**config.mk**
```make
export PLATFORM = ihp-sg13g2
export DESIGN_NAME = sync_fifo
export DESIGN_NICKNAME = d
export VERILOG_FILES = /design/src/rtl/sync_fifo.sv
export SDC_FILE = /design/constraint.sdc
export NUM_CORES = 1
export LEC_CHECK = 0
export ABC_AREA = 1
export BUFFER_PORTS_ARGS = -buffer_cell sg13g2_buf_2
export CAP_MARGIN = 20
export CORE_MARGIN = 30
export CORE_UTILIZATION = 40
export DETAILED_ROUTE_END_ITERATION = 6
export SYNTH_ARGS = -nofsm -noshare
export SYNTH_HDL_FRONTEND = slang
export SYNTH_SLANG_ARGS = --single-unit
export TNS_END_PERCENT = 50
```
**constraint.sdc**
```tcl
create_clock -name clk -period 3 [get_ports clk]
set_input_delay 0 -clock clk [delete_from_list [all_inputs] [get_ports clk]]
set_output_delay 0 -clock clk [all_outputs]
set_load 0.05 [all_outputs]
```
**src/rtl/sync_fifo.sv**
```systemverilog
// ---------------------------------------------------------------------------
// sync_fifo
//
// Single-clock FIFO between a producer and a consumer sharing one clock.
// Up to DEPTH words of WIDTH bits live in a circular RAM. A read pointer and
// a write pointer index that RAM. A separate occupancy counter tells full
// and empty apart, so DEPTH does not have to be a power of two and the
// pointers carry no extra wrap bit.
//
// Ports
//   clk           in   rising-edge clock for all state
//   reset         in   asynchronous, active-low reset
//   write_en      in   write request this cycle
//   write_data    in   word stored when the write is accepted
//   read_en       in   read request this cycle
//   read_data     out  registered read data, valid one cycle after the read
//   full          out  count == DEPTH
//   almost_full   out  count >= AF_LEVEL
//   empty         out  count == 0
//   almost_empty  out  count <= AE_LEVEL
//   count         out  current occupancy
//   overflow      out  (FIFO_ERR_FLAGS_EN only) sticky, write_en while full
//   underflow     out  (FIFO_ERR_FLAGS_EN only) sticky, read_en while empty
//
// Build option
//   FIFO_ERR_FLAGS_EN  define to add the sticky overflow/underflow outputs.
// ---------------------------------------------------------------------------
module sync_fifo #(
    parameter int DEPTH    = 32,
    parameter int WIDTH    = 8,
    parameter int AF_LEVEL = 28,
    parameter int AE_LEVEL = 4
) (
    input  logic                         clk,
    input  logic                         reset,
    input  logic                         write_en,
    input  logic [WIDTH-1:0]             write_data,
    input  logic                         read_en,
    output logic [WIDTH-1:0]             read_data,
    output logic                         full,
    output logic                         almost_full,
    output logic                         empty,
    output logic                         almost_empty,
`ifdef FIFO_ERR_FLAGS_EN
    output logic [$clog2(DEPTH+1)-1:0]   count,
    output logic                         overflow,
    output logic                         underflow
`else
    output logic [$clog2(DEPTH+1)-1:0]   count
`endif
);

    localparam int CW = $clog2(DEPTH + 1);
    localparam int AW = $clog2(DEPTH);

    localparam logic [AW-1:0] LAST_IDX = AW'(DEPTH - 1);
    localparam logic [CW-1:0] FULL_CNT = CW'(DEPTH);
    localparam logic [CW-1:0] AF_CNT   = CW'(AF_LEVEL);
    localparam logic [CW-1:0] AE_CNT   = CW'(AE_LEVEL);

    // Storage is not reset. Entries become meaningful only once written.
    logic [WIDTH-1:0] mem [DEPTH];

    logic [AW-1:0]    wr_ptr_q, wr_ptr_d;
    logic [AW-1:0]    rd_ptr_q, rd_ptr_d;
    logic [CW-1:0]    count_q, count_d;
    logic [WIDTH-1:0] read_data_q, read_data_d;

    logic             wr_accept;
    logic             rd_accept;

    // Status flags decode the registered count, so they change on the same
    // cycle as count.
    always_comb begin
        full         = (count_q == FULL_CNT);
        almost_full  = (count_q >= AF_CNT);
        empty        = (count_q == '0);
        almost_empty = (count_q <= AE_CNT);
    end

    // Acceptance is gated by the current flags. A write into an empty FIFO
    // is never forwarded to read_data in the same cycle: the read is
    // refused because empty is still set.
    always_comb begin
        wr_accept = write_en & ~full;
        rd_accept = read_en & ~empty;
    end

    // Next-state logic. Pointers wrap by index at DEPTH-1.
    // The count moves only when exactly one side is accepted.
    always_comb begin
        wr_ptr_d    = wr_ptr_q;
        rd_ptr_d    = rd_ptr_q;
        count_d     = count_q;
        read_data_d = read_data_q;

        if (wr_accept) begin
            wr_ptr_d = (wr_ptr_q == LAST_IDX) ? '0 : wr_ptr_q + AW'(1);
        end

        if (rd_accept) begin
            rd_ptr_d    = (rd_ptr_q == LAST_IDX) ? '0 : rd_ptr_q + AW'(1);
            read_data_d = mem[rd_ptr_q];
        end

        unique case ({wr_accept, rd_accept})
            2'b10:   count_d = count_q + CW'(1);
            2'b01:   count_d = count_q - CW'(1);
            default: count_d = count_q;
        endcase
    end

    // Control state register. An asserted reset drops all stored entries
    // at once by clearing the pointers and the occupancy.
    always_ff @(posedge clk or negedge reset) begin
        if (!reset) begin
            wr_ptr_q    <= '0;
            rd_ptr_q    <= '0;
            count_q     <= '0;
            read_data_q <= '0;
        end else begin
            wr_ptr_q    <= wr_ptr_d;
            rd_ptr_q    <= rd_ptr_d;
            count_q     <= count_d;
            read_data_q <= read_data_d;
        end
    end

    // RAM write port. It has no reset so it can map onto plain memory.
    always_ff @(posedge clk) begin
        if (wr_accept) begin
            mem[wr_ptr_q] <= write_data;
        end
    end

    assign read_data = read_data_q;
    assign count     = count_q;

`ifdef FIFO_ERR_FLAGS_EN
    logic overflow_q, overflow_d;
    logic underflow_q, underflow_d;

    // Sticky error flags record the raw request, not the accepted one.
    // Only reset clears them.
    always_comb begin
        overflow_d  = overflow_q | (write_en & full);
        underflow_d = underflow_q | (read_en & empty);
    end

    always_ff @(posedge clk or negedge reset) begin
        if (!reset) begin
            overflow_q  <= 1'b0;
            underflow_q <= 1'b0;
        end else begin
            overflow_q  <= overflow_d;
            underflow_q <= underflow_d;
        end
    end

    assign overflow  = overflow_q;
    assign underflow = underflow_q;
`endif

endmodule

```
**ihp-sg13g2_excerpts/config.mk**
```make
# Excerpt of ihp-sg13g2/config.mk
# A value set with ?= is a default, which the design's own settings replace.
export DONT_USE_CELLS += \
sg13g2_lgcp_1 \
sg13g2_sighold \
sg13g2_slgcp_1 \
sg13g2_dfrbp_2
export CORE_MARGIN ?= 17.5
export PLACE_DENSITY ?= 0.65
export MIN_ROUTING_LAYER    ?= Metal2
export MAX_ROUTING_LAYER    ?= Metal5
```
**ihp-sg13g2_excerpts/tech.lef**
```lef
# Excerpt of ihp-sg13g2/lef/sg13g2_tech.lef
LAYER Metal2
  TYPE ROUTING ;
  DIRECTION VERTICAL ;
  PITCH 0.48 ;
  WIDTH 0.20 ;
END Metal2
LAYER Metal3
  TYPE ROUTING ;
  DIRECTION HORIZONTAL ;
  PITCH 0.42 ;
  WIDTH 0.20 ;
END Metal3
LAYER Metal4
  TYPE ROUTING ;
  DIRECTION VERTICAL ;
  PITCH 0.48 ;
  WIDTH 0.20 ;
END Metal4
LAYER Metal5
  TYPE ROUTING ;
  DIRECTION HORIZONTAL ;
  PITCH 0.42 ;
  WIDTH 0.20 ;
END Metal5
# Excerpt of ihp-sg13g2/lef/sg13g2_stdcell.lef
SITE CoreSite
  CLASS CORE ;
  SIZE 0.48 BY 3.78 ;
END CoreSite
```
**ihp-sg13g2_excerpts/setRC.tcl**
```tcl
# Excerpt of ihp-sg13g2/setRC.tcl
# kohm/um and pF/um, for estimates until the routed wires are extracted.
set_layer_rc -layer Metal2 -resistance 2.53519E-03 -capacitance 1.69121E-04
set_layer_rc -layer Metal3 -resistance 1.54329E-03 -capacitance 1.82832E-04
set_layer_rc -layer Metal4 -resistance 6.31424E-04 -capacitance 1.66454E-04
set_layer_rc -layer Metal5 -resistance 6.84051E-04 -capacitance 8.57431E-05
set_wire_rc -signal -resistance 2.07259E-03 -capacitance 1.73072E-04
set_wire_rc -clock -resistance 2.48603E-03 -capacitance 1.44812E-04
```
**ihp-sg13g2_excerpts/cells.lib**
```liberty
/* An excerpt, not the whole library; the values are those that the flow read. It holds, for a
   selection of cell families, the type with the most instances after synthesis of the first run. It
   also covers part of the worst setup path after synthesis of the first run. Some of that path's
   arcs have their delay table, in full. Everything else is left out. */
/* ihp-sg13g2/lib/sg13g2_stdcell_typ_1p20V_25C.lib */
library (sg13g2_stdcell_typ_1p20V_25C) {
  delay_model : table_lookup;
  capacitive_load_unit (1,pf);
  leakage_power_unit : "1pW";
  time_unit : "1ns";
  voltage_unit : "1V";
  nom_temperature : 25;
  nom_voltage : 1.2;
  operating_conditions (sg13g2_stdcell_typ_1p20V_25C) {
    process : 1;
    temperature : 25;
    voltage : 1.2;
  }
  lu_table_template (TIMING_DELAY_7x7ds1) {
    variable_1 : input_net_transition;
    variable_2 : total_output_net_capacitance;
  }
  cell (sg13g2_dfrbpq_1) {
    area : 48.9888;
    cell_leakage_power : 510.516;
    pin (Q) {
      direction : "output";
      function : "IQ";
    }
    pin (CLK) {
      direction : "input";
      capacitance : 0.00276968;
    }
    pin (D) {
      direction : "input";
      capacitance : 0.00141962;
    }
    pin (RESET_B) {
      direction : "input";
      capacitance : 0.00508666;
    }
    ff (IQ,IQN) {
      clear : "RESET_B'";
      clocked_on : "CLK";
      next_state : "D";
    }
  }
  cell (sg13g2_inv_4) {
    area : 10.8864;
    pin (Y) {
      direction : "output";
      function : "!(A)";
      timing () {
        related_pin : "A";
        timing_sense : negative_unate;
        timing_type : combinational;
        cell_fall (TIMING_DELAY_7x7ds1) {
          index_1 ("0.0186, 0.0966, 0.174, 0.3294, 0.6408, 1.263, 2.5074");
          index_2 ("0.001, 0.0936, 0.156, 0.2592, 0.432, 0.72, 1.2");
          values ( \
            "0.0162646, 0.0721143, 0.106943, 0.164463, 0.260761, 0.421334, 0.688736", \
            "0.0319803, 0.117677, 0.155566, 0.214491, 0.310953, 0.471342, 0.73874", \
            "0.0399339, 0.151627, 0.196367, 0.260684, 0.359729, 0.520436, 0.787565", \
            "0.0498548, 0.202455, 0.260076, 0.338028, 0.4494, 0.616963, 0.884761", \
            "0.0632911, 0.277363, 0.355427, 0.458509, 0.59727, 0.791468, 1.07765", \
            "0.0809626, 0.381209, 0.492814, 0.63427, 0.822692, 1.06998, 1.41155", \
            "0.10351, 0.516585, 0.67809, 0.883321, 1.14304, 1.48649, 1.93155" \
          );
        }
      }
    }
    pin (A) {
      direction : "input";
      capacitance : 0.0112211;
    }
  }
  cell (sg13g2_nand2_1) {
    area : 7.2576;
    cell_leakage_power : 81.2456;
    pin (Y) {
      direction : "output";
      function : "!(A*B)";
    }
    pin (A) {
      direction : "input";
      capacitance : 0.00288593;
    }
    pin (B) {
      direction : "input";
      capacitance : 0.00297812;
    }
  }
  cell (sg13g2_nor2b_2) {
    area : 12.7008;
    pin (Y) {
      direction : "output";
      function : "!(A+!B_N)";
      timing () {
        related_pin : "B_N";
        timing_sense : positive_unate;
        timing_type : combinational;
        cell_rise (TIMING_DELAY_7x7ds1) {
          index_1 ("0.0186, 0.0966, 0.174, 0.3294, 0.6408, 1.263, 2.5074");
          index_2 ("0.001, 0.0468, 0.078, 0.1296, 0.216, 0.36, 0.6");
          values ( \
            "0.0785573, 0.213982, 0.30378, 0.452294, 0.700361, 1.11411, 1.80351", \
            "0.116584, 0.252127, 0.34221, 0.490906, 0.739416, 1.15316, 1.84362", \
            "0.14183, 0.278166, 0.368214, 0.51686, 0.765546, 1.17908, 1.86885", \
            "0.178896, 0.316831, 0.406917, 0.555457, 0.803968, 1.21797, 1.90772", \
            "0.230183, 0.372619, 0.462722, 0.611102, 0.859727, 1.27363, 1.96328", \
            "0.299348, 0.451771, 0.541562, 0.690273, 0.938432, 1.35275, 2.04218", \
            "0.39223, 0.563752, 0.653312, 0.801278, 1.05065, 1.46385, 2.15312" \
          );
        }
      }
    }
    pin (A) {
      direction : "input";
      capacitance : 0.00567165;
    }
    pin (B_N) {
      direction : "input";
      capacitance : 0.00268047;
    }
  }
  cell (sg13g2_o21ai_1) {
    area : 9.072;
    cell_leakage_power : 126.64;
    pin (Y) {
      direction : "output";
      function : "!((A1+A2)*B1)";
    }
    pin (A1) {
      direction : "input";
      capacitance : 0.00337155;
    }
    pin (A2) {
      direction : "input";
      capacitance : 0.0033406;
    }
    pin (B1) {
      direction : "input";
      capacitance : 0.00320963;
    }
  }
}
```
# [Use of the excerpt's cells after synthesis of the first run]
[synth_cells_by_type] cell="nand2_1" count=301 area_um2=2184.5
[synth_cells_by_type] cell="dfrbpq_1" count=280 area_um2=13716.9
[synth_cells_by_type] cell="o21ai_1" count=280 area_um2=2540.2
[synth_cells_by_type] cell="nor2b_2" count=3 area_um2=38.1
[synth_cells_by_type] cell="inv_4" count=2 area_um2=21.8
[synth_cells_by_type] cell="other types (24)" count=606 area_um2=5688.7
[synth_cells_by_type] cell="all cells" count=1472 area_um2=24190.2

# [Worst setup path after synthesis of the first run, arc by arc]
# Ideal clock, no wire load.
[synth_path_start] path_kind="register to register" launch_clk_at_ns=0.0000
[synth_arcs] cell="dfrbpq_1" arc="CLK to Q" edge_in_out="rise to fall" input_slew_ns=0.0000 output_load_pF=0.0668 cell_delay_ns=0.2962 t_out_ns=0.2962
[synth_arcs] cell="buf_16" arc="A to X" edge_in_out="fall to fall" input_slew_ns=0.2079 output_load_pF=0.0263 cell_delay_ns=0.1373 t_out_ns=0.4335
[synth_arcs] cell="nor2_2" arc="B to Y" edge_in_out="fall to rise" input_slew_ns=0.0290 output_load_pF=0.0062 cell_delay_ns=0.0500 t_out_ns=0.4835
[synth_arcs] cell="nand2_1" arc="B to Y" edge_in_out="rise to fall" input_slew_ns=0.0648 output_load_pF=0.0055 cell_delay_ns=0.0699 t_out_ns=0.5534
[synth_arcs] cell="nor2b_2" arc="A to Y" edge_in_out="fall to rise" input_slew_ns=0.0548 output_load_pF=0.0558 cell_delay_ns=0.2094 t_out_ns=0.7628
[synth_arcs] cell="nor2b_2" arc="A to Y" edge_in_out="rise to fall" input_slew_ns=0.2438 output_load_pF=0.0128 cell_delay_ns=0.0873 t_out_ns=0.8502
[synth_arcs] cell="nand2_2" arc="A to Y" edge_in_out="fall to rise" input_slew_ns=0.0648 output_load_pF=0.0391 cell_delay_ns=0.0984 t_out_ns=0.9486
[synth_arcs] cell="inv_4" arc="A to Y" edge_in_out="rise to fall" input_slew_ns=0.1003 output_load_pF=0.0143 cell_delay_ns=0.0449 t_out_ns=0.9934
[synth_arcs] cell="nand2_2" arc="A to Y" edge_in_out="fall to rise" input_slew_ns=0.0306 output_load_pF=0.0089 cell_delay_ns=0.0354 t_out_ns=1.0288
[synth_arcs] cell="nor2b_2" arc="B_N to Y" edge_in_out="rise to rise" input_slew_ns=0.0332 output_load_pF=0.0089 cell_delay_ns=0.1092 t_out_ns=1.1380
[synth_arcs] cell="nand4_1" arc="D to Y" edge_in_out="rise to fall" input_slew_ns=0.0576 output_load_pF=0.0057 cell_delay_ns=0.1334 t_out_ns=1.2714
[synth_arcs] cell="nand2_1" arc="A to Y" edge_in_out="fall to rise" input_slew_ns=0.1084 output_load_pF=0.0057 cell_delay_ns=0.0640 t_out_ns=1.3354
[synth_arcs] cell="nand2_2" arc="A to Y" edge_in_out="rise to fall" input_slew_ns=0.0505 output_load_pF=0.0055 cell_delay_ns=0.0470 t_out_ns=1.3825
[synth_arcs] cell="nand2_2" arc="A to Y" edge_in_out="fall to rise" input_slew_ns=0.0396 output_load_pF=0.0057 cell_delay_ns=0.0329 t_out_ns=1.4153
[synth_arcs] cell="nand2_2" arc="A to Y" edge_in_out="rise to fall" input_slew_ns=0.0363 output_load_pF=0.0055 cell_delay_ns=0.0428 t_out_ns=1.4582
[synth_arcs] cell="nand2_2" arc="A to Y" edge_in_out="fall to rise" input_slew_ns=0.0323 output_load_pF=0.0014 cell_delay_ns=0.0243 t_out_ns=1.4825
[synth_capture] arrival_time_ns=1.4825 required_ns=2.8820 path_slack_ns=1.3995

==> results.cfg, run 1 <==
[outcome]
run_status = finished clean

[power_and_ir_drop]
power.density_cell_area_nw_per_um2 = 521
power.static_leakage_nw = 2060
total_switching_power_mw = 4.11
power.share.sequential_pct = 52.8
clock_power_share_pct = 21.9
vdd_drop_max_mv = 14.8
design_power_total_mw = 14.9
internal-power_mw = 10.8
comb_power_share_pct = 25.2
switching_share_pct = 27.5

[clock_network]
ctsRootBufferMaster = sg13g2_buf_8
cts_sinks = 280
clockBufferDepth = 3
clkLatencyLatePin_ns = 0.31
postCtsResizedCells = 0
cts_tree = built
postCtsSetupRepairBufs = 0
worst_setup_hold_path_clk_slew_ns = 0.03
cts-buffers-inserted = 44
cts-hold-fix-buffers = 7
htreeDepth = 3

[placement]
dp_cells = 1818
io_buffers = 29
place_congestion = 0.483
dpl.hpwl_um = 36800
place_area_um2 = 26500

[timing]
tightest_slew_ns = 0.671
report.final.setup_viol = 0
min_period_over_period_pct = 65.7
finalWorstPathRequiredPeriod_ns = 1.97
finClkSkew_ns = 0.00712
achievable-frequency_ghz = 0.507
fin_tns_setup_ns = 0
finalMaxSlewViolations = 0
fanout_violations = 0
relSlewSlack_pct = 73.2
rsz_0062_raised_after_global_routing = false
report.final.hold_viol_count = 0

[critical_path]
required_time_of_the_worst_setup_path_ns = 3.17
crit_path_start = rd_ptr_q[1]
critical_path.max_fanout = 8
cp-start-kind = register
critical_path_class = register to register
crit_end_element = register
rr_startpoint = rd_ptr_q[1]
worst-endpoint-arrival_ns = 2.14

[final_layout]
fin_nets = 1883
multi_input_comb_area_um2 = 9200
final_design_area_no_fill_um2 = 28600
drive_gt1_share_pct = 7.47
area_taken_by_flip_flops_and_latches_um2 = 13700
final.fill_count = 3500
flow.area_growth_from_synthesis_pct = 18.4
num_antenna_cells = 0
layout.cells.non_filler = 1874

[floorplan]
floorplan.die.width_um = 306
design.die.area_um2 = 93600
floorplan.rows = 64
design.portCount = 30
floorplan.initialDensity_pct = 40.8
core_area_um2 = 59300
tap_cells = 0
fp.dieH_um = 306

[logic_synthesis]
synth-seq-cells = 280
yosysSeqAreaShare_pct = 56.7
syn-cell-area_um2 = 24200
post_synth_num_cell_types = 29
synthesis.area_per_instance_um2 = 16.4
ys_warn_count = 1
netlist_instances = 1472
synthFlopType = sg13g2_dfrbpq_1

[global_route]
grt_util_all_layers_pct = 6.69
grt_antenna_before_repair = 0
grt_overflow_total = 0
grt_max_degree = 9
via_count_of_the_first_global_routing_pass = 10886
grt_pass1_wl_um = 74200

[routing]
detail_route.vias_per_cell = 5.74
drt_wl_total_um = 48400
remaining_drc_errors = 0
vias = 10751
ant_nets = 0
iteration_0_drc_markers = 488
detail_route.first_pass.iterations = 4
route.detailed.wl_per_inst_um = 25.8

[job]
cap_violations = 0

[hold_path]
worst_hold_path_type = input pin to register
hp-start = write_data[3]
area by class of cell:
cell class	count	share of cell area (%)
Inverter	36	0.722
Sequential cell	280	47.9
Timing Repair Buffer	210	5.73
Clock buffer	49	7.07
Tie cell	256	6.49
Multi-Input combinational cell	1043	32.1
synthesized netlist by cell type (2+ instances only):
| library cell | n | area [µm²] |
|---|---|---|
| sg13g2_nand2_1 | 301 | 2180 |
| sg13g2_dfrbpq_1 | 280 | 13700 |
| sg13g2_o21ai_1 | 280 | 2540 |
| sg13g2_nand3_1 | 160 | 1450 |
| sg13g2_nand2b_1 | 119 | 1080 |
| sg13g2_buf_1 | 73 | 530 |
| sg13g2_a21oi_1 | 48 | 435 |
| sg13g2_nand2_2 | 43 | 468 |
| sg13g2_inv_1 | 34 | 185 |
| sg13g2_a22oi_1 | 32 | 347 |
| sg13g2_buf_4 | 26 | 377 |
| sg13g2_nor2_1 | 14 | 102 |
| sg13g2_buf_2 | 12 | 109 |
| sg13g2_xnor2_1 | 8 | 116 |
| sg13g2_nor2_2 | 7 | 76.2 |
| sg13g2_nor3_2 | 6 | 98.0 |
| sg13g2_nor3_1 | 5 | 45.4 |
| sg13g2_a221oi_1 | 4 | 58.1 |
| sg13g2_nor2b_1 | 4 | 36.3 |
| sg13g2_nor2b_2 | 3 | 38.1 |
| sg13g2_and2_1 | 2 | 18.1 |
| sg13g2_inv_4 | 2 | 21.8 |
| sg13g2_mux2_1 | 2 | 36.3 |
| sg13g2_xor2_1 | 2 | 29.0 |
state kept, by name, summed over array words and instances (netlist names):
register and count:
read_data 8, wr_ptr_q 5, mem 256, rd_ptr_q 5, count 6
critical path, cell delays in order (launching register included):
cell	delay [ns]
sg13g2_dfrbpq_1	0.19
sg13g2_inv_1	0.12
sg13g2_nor2_1	0.33
sg13g2_buf_1	0.19
sg13g2_buf_1	0.18
sg13g2_buf_1	0.21
sg13g2_a21oi_1	0.11
sg13g2_nand3_1	0.06
sg13g2_a21oi_1	0.10
sg13g2_o21ai_1	0.18
sg13g2_nand3_1	0.11
sg13g2_o21ai_1	0.05
worst paths after layout:
| path | endpoint | slack, ns | cells after the start |
|---|---|---|---|
| hold / removal | mem[9][3] | 0.05 | 3 |
| max in group asynchronous | read_data[0] | 1.95 | 5 |
| setup / recovery | read_data[1] | 1.03 | 11 |
| min in group asynchronous | count[1] | 0.31 | 2 |
| hold reg to reg | mem[17][6] | 0.28 | 2 |
| setup reg to reg | read_data[1] | 1.03 | 11 |
layer usage:
metal	track usage, %	vias up	share of wire (%)	wire [µm]
Metal5	0	-	0.070	34
Metal4	0.0273	3	1.8	885
Metal3	11.3	154	46	22400
Metal2	15.9	4879	52	25100
Metal1	-	5715	-	-
power by group through the flow:
stage / sequential [mW] / clock (mW) / combinational [mW]
2_1_floorplan: 7.79 / 0 / 2.65
3_3_place_gp: 7.91 / 0 / 3.65
3_5_place_dp: 7.93 / 0 / 3.71
4_1_cts: 7.90 / 3.29 / 3.74
5_1_grt: 8.01 / 3.43 / 4.20
6_report: 7.89 / 3.27 / 3.76
cell usage in the layout, fill, tap and decap left out, types with 3 or more instances in the layout:
cell type	instances
sg13g2_nand2_1	301
sg13g2_o21ai_1	280
sg13g2_dfrbpq_1	280
sg13g2_tiehi	256
sg13g2_buf_1	174
sg13g2_nand3_1	160
sg13g2_nand2b_1	119
sg13g2_a21oi_1	48
sg13g2_nand2_2	43
sg13g2_buf_16	40
sg13g2_inv_1	34
sg13g2_a22oi_1	32
sg13g2_buf_2	29
sg13g2_nor2_1	14
sg13g2_buf_8	9
sg13g2_xnor2_1	8
sg13g2_nor2_2	7
sg13g2_dlygate4sd3_1	7
sg13g2_nor3_2	6
sg13g2_nor3_1	5
sg13g2_nor2b_1	4
sg13g2_a221oi_1	4
sg13g2_nor2b_2	3
logic make-up (layout without fill, tap and decap cells):
logic type	count (synthesis)	after routing	share of synthesized area [%]
AND/OR/NAND/NOR	666	666	23.2
XOR/XNOR	10	10	0.600
AO/OA/AOI/OAI	365	365	14.0
flip-flops	280	280	56.7
buffers and inverters	148	295	5.24
other	1	256	0.0300
multiplexers	2	2	0.150
metrics by stage:
stage / hold slack [ns] / utilization, % / worst slack (ns)
final: 0.0544 / 48.3 / 1.03
after global routing: 0.0383 / 48.3 / 0.906
after detailed placement: 0.216 / 44.7 / 1.07
after CTS: 0.0331 / 48.3 / 1.05
after floorplan: 0.0970 / - / 1.40
after global placement: 0.214 / 44.7 / 1.15
No activity file was read; power rests on OpenSTA's default activity.
==> inputs of run 2 (changes only) <==
==> constraint.sdc (replaced) <==
create_clock -name clk -period 1.83 [get_ports clk]
set_input_delay 0 -clock clk [delete_from_list [all_inputs] [get_ports clk]]
set_output_delay 0 -clock clk [all_outputs]
set_load 0.05 [all_outputs]
==> run 2 against run 1 <==
Net effect: hold slack got worse by 0.014 ns; utilization is 0.24 points higher; sequential power grew 63%; fmax grew 22%; via count up 2.5%; final area grew 0.49%; global-route usage is 0.23 points higher; sequential share of layout area shrank 0.23 points; largest cell class unchanged; highest routed layer is now Metal4.
==> results.cfg, run 2 (same netlist as run 1, synthesis figures left out) <==
[critical_path]
cp-start-kind = register
critical_path_class = register to register
required_time_of_the_worst_setup_path_ns = 2.01
crit_end_element = register
critical_path.max_fanout = 8
worst-endpoint-arrival_ns = 1.79

[global_route]
grt_antenna_before_repair = 0
grt_overflow_total = 0
grt_max_degree = 9
grt_util_all_layers_pct = 6.92
grt_pass1_wl_um = 76600
via_count_of_the_first_global_routing_pass = 11196

[power_and_ir_drop]
power.share.sequential_pct = 52.4
switching_share_pct = 27.7
internal-power_mw = 17.8
clock_power_share_pct = 21.8
power.static_leakage_nw = 2060
total_switching_power_mw = 6.83
power.density_cell_area_nw_per_um2 = 856
vdd_drop_max_mv = 12.0
comb_power_share_pct = 25.8

[floorplan]
floorplan.die.width_um = 306
design.portCount = 30
tap_cells = 0
core_area_um2 = 59300
floorplan.rows = 64
design.die.area_um2 = 93600
fp.dieH_um = 306
floorplan.initialDensity_pct = 40.8

[final_layout]
drive_gt1_share_pct = 8.70
top_register = mem
layout_commonest_cell = sg13g2_nand2_1
num_antenna_cells = 0
mostFrequentLayoutCells = 301 x sg13g2_nand2_1, 280 x sg13g2_o21ai_1, 280 x sg13g2_dfrbpq_1
largest_register_ffs = 256
flow.area_growth_from_synthesis_pct = 19.0
fin_nets = 1894

[clock_network]
cts_tree = built
clockBufferDepth = 3
worst_setup_hold_path_clk_slew_ns = 0.03
cts_sinks = 280
clkLatencyLatePin_ns = 0.31
htreeDepth = 3
cts-buffers-inserted = 44
ctsRootBufferMaster = sg13g2_buf_8

[routing]
remaining_drc_errors = 0
ant_nets = 0
drt_wl_total_um = 49900
route.detailed.wl_per_inst_um = 26.5
detail_route.first_pass.iterations = 4
iteration_0_drc_markers = 617
detail_route.vias_per_cell = 5.85
vias = 11023

[timing]
tightest_slew_ns = 0.329
relSlewSlack_pct = 86.9
finalWorstPathRequiredPeriod_ns = 1.61
fin_tns_setup_ns = 0
min_period_over_period_pct = 88.1
rsz_0062_raised_after_global_routing = false
report.final.hold_viol_count = 0
finClkSkew_ns = 0.0113
achievable-frequency_ghz = 0.620
report.final.setup_viol = 0
fanout_violations = 0
layout_setup_ws_ns = 0.218
finalMaxSlewViolations = 0

[hold_path]
worst_hold_path_type = input pin to register

[outcome]
run_status = finished clean

[placement]
place_worst_setup_slack_ns = 0.143
place_congestion = 0.489
dpl.hpwl_um = 37700
io_buffers = 29

[job]
cap_violations = 0
-- run 2: cell type report --
class / instances / area, µm²
inverter: 36 / 207
tie: 256 / 1860
multi-input combinational: 1043 / 9200
timing repair buffer: 221 / 1780
clock buffer: 49 / 2030
fill: 3454 / 30600
sequential: 280 / 13700
-- run 2: power by group through the flow --
stage          registers, mW  logic, mW  clock network [mW]
4_1_cts                 12.9       6.33                5.42
2_1_floorplan           12.8       4.34                   0
5_1_grt                 13.1       7.11                5.62
3_5_place_dp            13.0       6.28                   0
6_report                12.9       6.36                5.36
3_3_place_gp            13.0       6.17                   0
-- run 2: timing repair --
item	CTS	global route
resized for setup	0	1
hold buffers	6	0
hold endpoints to repair	21	0
setup buffers	0	0
endpoints found under the setup margin	0	1
-- run 2: critical path: stages, from the launching register on --
cell and delay, ns:
sg13g2_dfrbpq_1 0.19, sg13g2_inv_1 0.14, sg13g2_buf_2 0.20, sg13g2_buf_1 0.21, sg13g2_nand3_1 0.17, sg13g2_nand3_1 0.14, sg13g2_a21oi_1 0.09, sg13g2_o21ai_1 0.18
sg13g2_nand3_1 0.11, sg13g2_o21ai_1 0.05
-- run 2: final timing paths --
path / cells after the start / slack (ns) / startpoint / to
min: 3 / 0.04 / write_data[2] / mem[0][2]
max in group asynchronous: 4 / 1.01 / reset / rd_ptr_q[4]
min in group asynchronous: 2 / 0.31 / reset / count[3]
max reg2reg: 9 / 0.22 / rd_ptr_q[1] / read_data[2]
max: 9 / 0.22 / rd_ptr_q[1] / read_data[2]
min reg2reg: 2 / 0.28 / mem[5][2] / mem[5][2]
-- run 2: layer usage --
layer / routed length, µm / global-route usage, %
Metal5: 0 / 0
Metal4: 1370 / 0.123
Metal3: 23000 / 11.6
Metal2: 25500 / 16.4
-- run 2: metrics by stage --
| stage | utilization, % | hold WS [ns] | power, mW | instance area [µm²] | instances |
|---|---|---|---|---|---|
| 2_1_floorplan | - | 0.0970 | 17.1 | 26000 | 1727 |
| 3_3_place_gp | 44.9 | 0.232 | 19.1 | 26700 | 1830 |
| 3_5_place_dp | 44.9 | 0.245 | 19.3 | 26700 | 1830 |
| 4_1_cts | 48.5 | 0.0268 | 24.7 | 28800 | 1885 |
| 5_1_grt | 48.5 | 0.0363 | 25.8 | 28800 | 1885 |
| 6_report | 48.5 | 0.0407 | 24.6 | 28800 | 1885 |
==> inputs of run 3 (changes only) <==
--- a/config.mk
+++ b/config.mk
@@ -5,7 +5,6 @@
 export SDC_FILE = /design/constraint.sdc
 export NUM_CORES = 1
 export LEC_CHECK = 0
-export ABC_AREA = 1
 export BUFFER_PORTS_ARGS = -buffer_cell sg13g2_buf_2
 export CAP_MARGIN = 20
 export CORE_MARGIN = 30
==> run 3 against run 2 <==
Net effect: die area increased by 0.61%; routed wire length is 13% lower; utilization down 2.1 points; final area is 2.4% lower; power increased by 0.33%; via count fell by 29%; fmax decreased by 4.8%; clock-buffer cell count unchanged.
==> results.cfg, run 3 <==
[outcome]
run_status = finished clean

[final_layout]
top_register = mem
layout_commonest_cell = sg13g2_dfrbpq_1
largest_register_ffs = 256
flow.area_growth_from_synthesis_pct = 15.2
mostFrequentLayoutCells = 280 x sg13g2_dfrbpq_1, 268 x sg13g2_mux2_1, 256 x sg13g2_tiehi
final_core_util_pct = 46.4
fin_nets = 1302
layout.cells.non_filler = 1293
final_design_area_no_fill_um2 = 28100
num_antenna_cells = 0
drive_gt1_share_pct = 7.58

[clock_network]
htreeDepth = 3
cts_tree = built
clkLatencyLatePin_ns = 0.31
clockBufferDepth = 3
cts-buffers-inserted = 44
postCtsResizedCells = 0
cts_sinks = 280
worst_setup_hold_path_clk_slew_ns = 0.03
ctsRootBufferMaster = sg13g2_buf_8

[global_route]
grt_overflow_total = 0
grt_max_degree = 9
via_count_of_the_first_global_routing_pass = 8663
grt_util_all_layers_pct = 6.11
grt_antenna_before_repair = 0
grt_pass1_wl_um = 65700

[placement]
place_area_um2 = 25900
dpl.hpwl_um = 31800
place_congestion = 0.466
io_buffers = 29
dp_cells = 1234

[floorplan]
floorplan.die.width_um = 307
design.die.area_um2 = 94200
tap_cells = 0
design.portCount = 30
core_area_um2 = 60500
floorplan.initialDensity_pct = 40.3
floorplan.rows = 65
fp.dieH_um = 307

[logic_synthesis]
synth-seq-cells = 280
post_synth_num_cell_types = 32
ys_top_cells_by_area = sg13g2_dfrbpq_1 56%, sg13g2_mux2_1 20%, sg13g2_mux4_1 8.9%
ys_warn_count = 1
synthFlopType = sg13g2_dfrbpq_1
yosysMostFrequentCell = sg13g2_dfrbpq_1
netlist.area_leader.share_pct = 56.3
synthesis.area_per_instance_um2 = 25.3
yosysSeqAreaShare_pct = 56.3
netlist_instances = 962
synth.cells.most_frequent = 280 x sg13g2_dfrbpq_1, 268 x sg13g2_mux2_1, 57 x sg13g2_mux4_1
syn-cell-area_um2 = 24400
post-synth-top-area-cell = sg13g2_dfrbpq_1

[timing]
finClkSkew_ns = 0.00551
relSlewSlack_pct = 77.9
report.final.hold_viol_count = 0
rsz_0062_raised_after_global_routing = true
tightest_slew_ns = 0.554
finalWorstPathRequiredPeriod_ns = 1.69
min_period_over_period_pct = 92.5
achievable-frequency_ghz = 0.591
fanout_violations = 0
finalMaxSlewViolations = 0
report.final.setup_viol = 0

[critical_path]
required_time_of_the_worst_setup_path_ns = 2.01
critical_path_class = register to register
critical_path.max_fanout = 8
cp-start-kind = register
worst-endpoint-arrival_ns = 1.88
crit_end_element = register
crit_path_start = count[0]
rr_startpoint = count[0]

[routing]
vias = 7816
detailroute.wirelength.metal3_um = 20800
iteration_0_drc_markers = 348
detail_route.vias_per_cell = 6.04
detail_route.first_pass.iterations = 4
dr_wl_metal4_um = 771
route.detailed.wl_per_inst_um = 33.7
remaining_drc_errors = 0
ant_nets = 0
routedLengthmetal2_um = 22000
drt_wl_total_um = 43600

[hold_path]
hp-start = write_en
worst_hold_path_type = input pin to register

[power_and_ir_drop]
vdd_drop_max_mv = 8.65
power.density_cell_area_nw_per_um2 = 880
design_power_total_mw = 24.7
power.static_leakage_nw = 2230

[job]
cap_violations = 0
[run 3: cell count changes after synthesis, moves of 19 or more]
cell / change
sg13g2_mux2_1: +266
sg13g2_nand2_1: -258
sg13g2_o21ai_1: -245
sg13g2_nand3_1: -147
sg13g2_nand2b_1: -96
sg13g2_mux4_1: +57
sg13g2_nand2_2: -40
sg13g2_a21oi_1: -36
sg13g2_buf_1: -27
sg13g2_inv_1: -26
sg13g2_buf_8: +20
sg13g2_or2_1: +19
[run 3: timing repair]
item,CTS,global route
setup endpoints to repair,0,2
setup buffers,0,0
hold buffers,10,0
endpoints found under the hold margin,37,0
[run 3: path summary, 6_finish.rpt]
kind                       slack [ns]  cells past startpoint            to
setup / recovery                 0.14                      6    mem[31][6]
hold reg to reg                  0.30                      2  read_data[1]
max in group asynchronous        0.96                      4  read_data[0]
hold / removal                   0.05                      4      count[1]
min in group asynchronous        0.36                      2      count[3]
setup reg to reg                 0.14                      6    mem[31][6]
[run 3: where the power goes]
part,internal (mW),total [mW],switching (mW)
Sequential,11.9,12.9,0.999
Clock,3.52,5.33,1.81
Combinational,3.65,6.49,2.84
Total,19.1,24.7,5.65
[run 3: cells by family (layout without fill, tap and decap cells)]
family          count (synthesis)  after routing  share of synthesized area, %
simple gates                  159            159                          5.60
buf+inv                       113            189                          5.60
other cells                     1            256                        0.0298
xor+xnor                       16             16                         0.953
mux                           325            325                          28.9
flops                         280            280                          56.3
compound gates                 68             68                          2.68
[run 3: worst max-delay path, cell delays in order, from the launching register on]
cell and delay (ns):
sg13g2_dfrbpq_1 0.25, sg13g2_nor3_2 0.08, sg13g2_nand3_1 0.12, sg13g2_and2_1 0.16
sg13g2_and3_2 0.22, sg13g2_nand3_1 0.48, sg13g2_mux2_1 0.25
[run 3: final cells by class]
cell class                 count  area [µm²]
sequential                   280       13700
tie                          256        1860
inverter                       8        43.5
timing repair buffer         132        1150
multi-input combinational    568        9290
clock buffer                  49        2030
fill                        3317       32400
[run 3: through the flow]
| step | hold WS (ns) | setup WS [ns] | setup TNS [ns] |
|---|---|---|---|
| 2_1_floorplan | 0.0970 | 0.327 | 0 |
| 5_1_grt | 0.0139 | -0.00197 | -0.00372 |
| 3_5_place_dp | 0.257 | 0.160 | 0 |
| 4_1_cts | 0.0250 | 0.161 | 0 |
| 3_3_place_gp | 0.257 | 0.221 | 0 |
| 6_report | 0.0529 | 0.137 | 0 |
[run 3: layer usage]
metal	share of wire, %	GRT usage (%)
Metal3	48	10.6
Metal2	51	14.1
Metal4	1.8	0.0544
Metal5	0	0
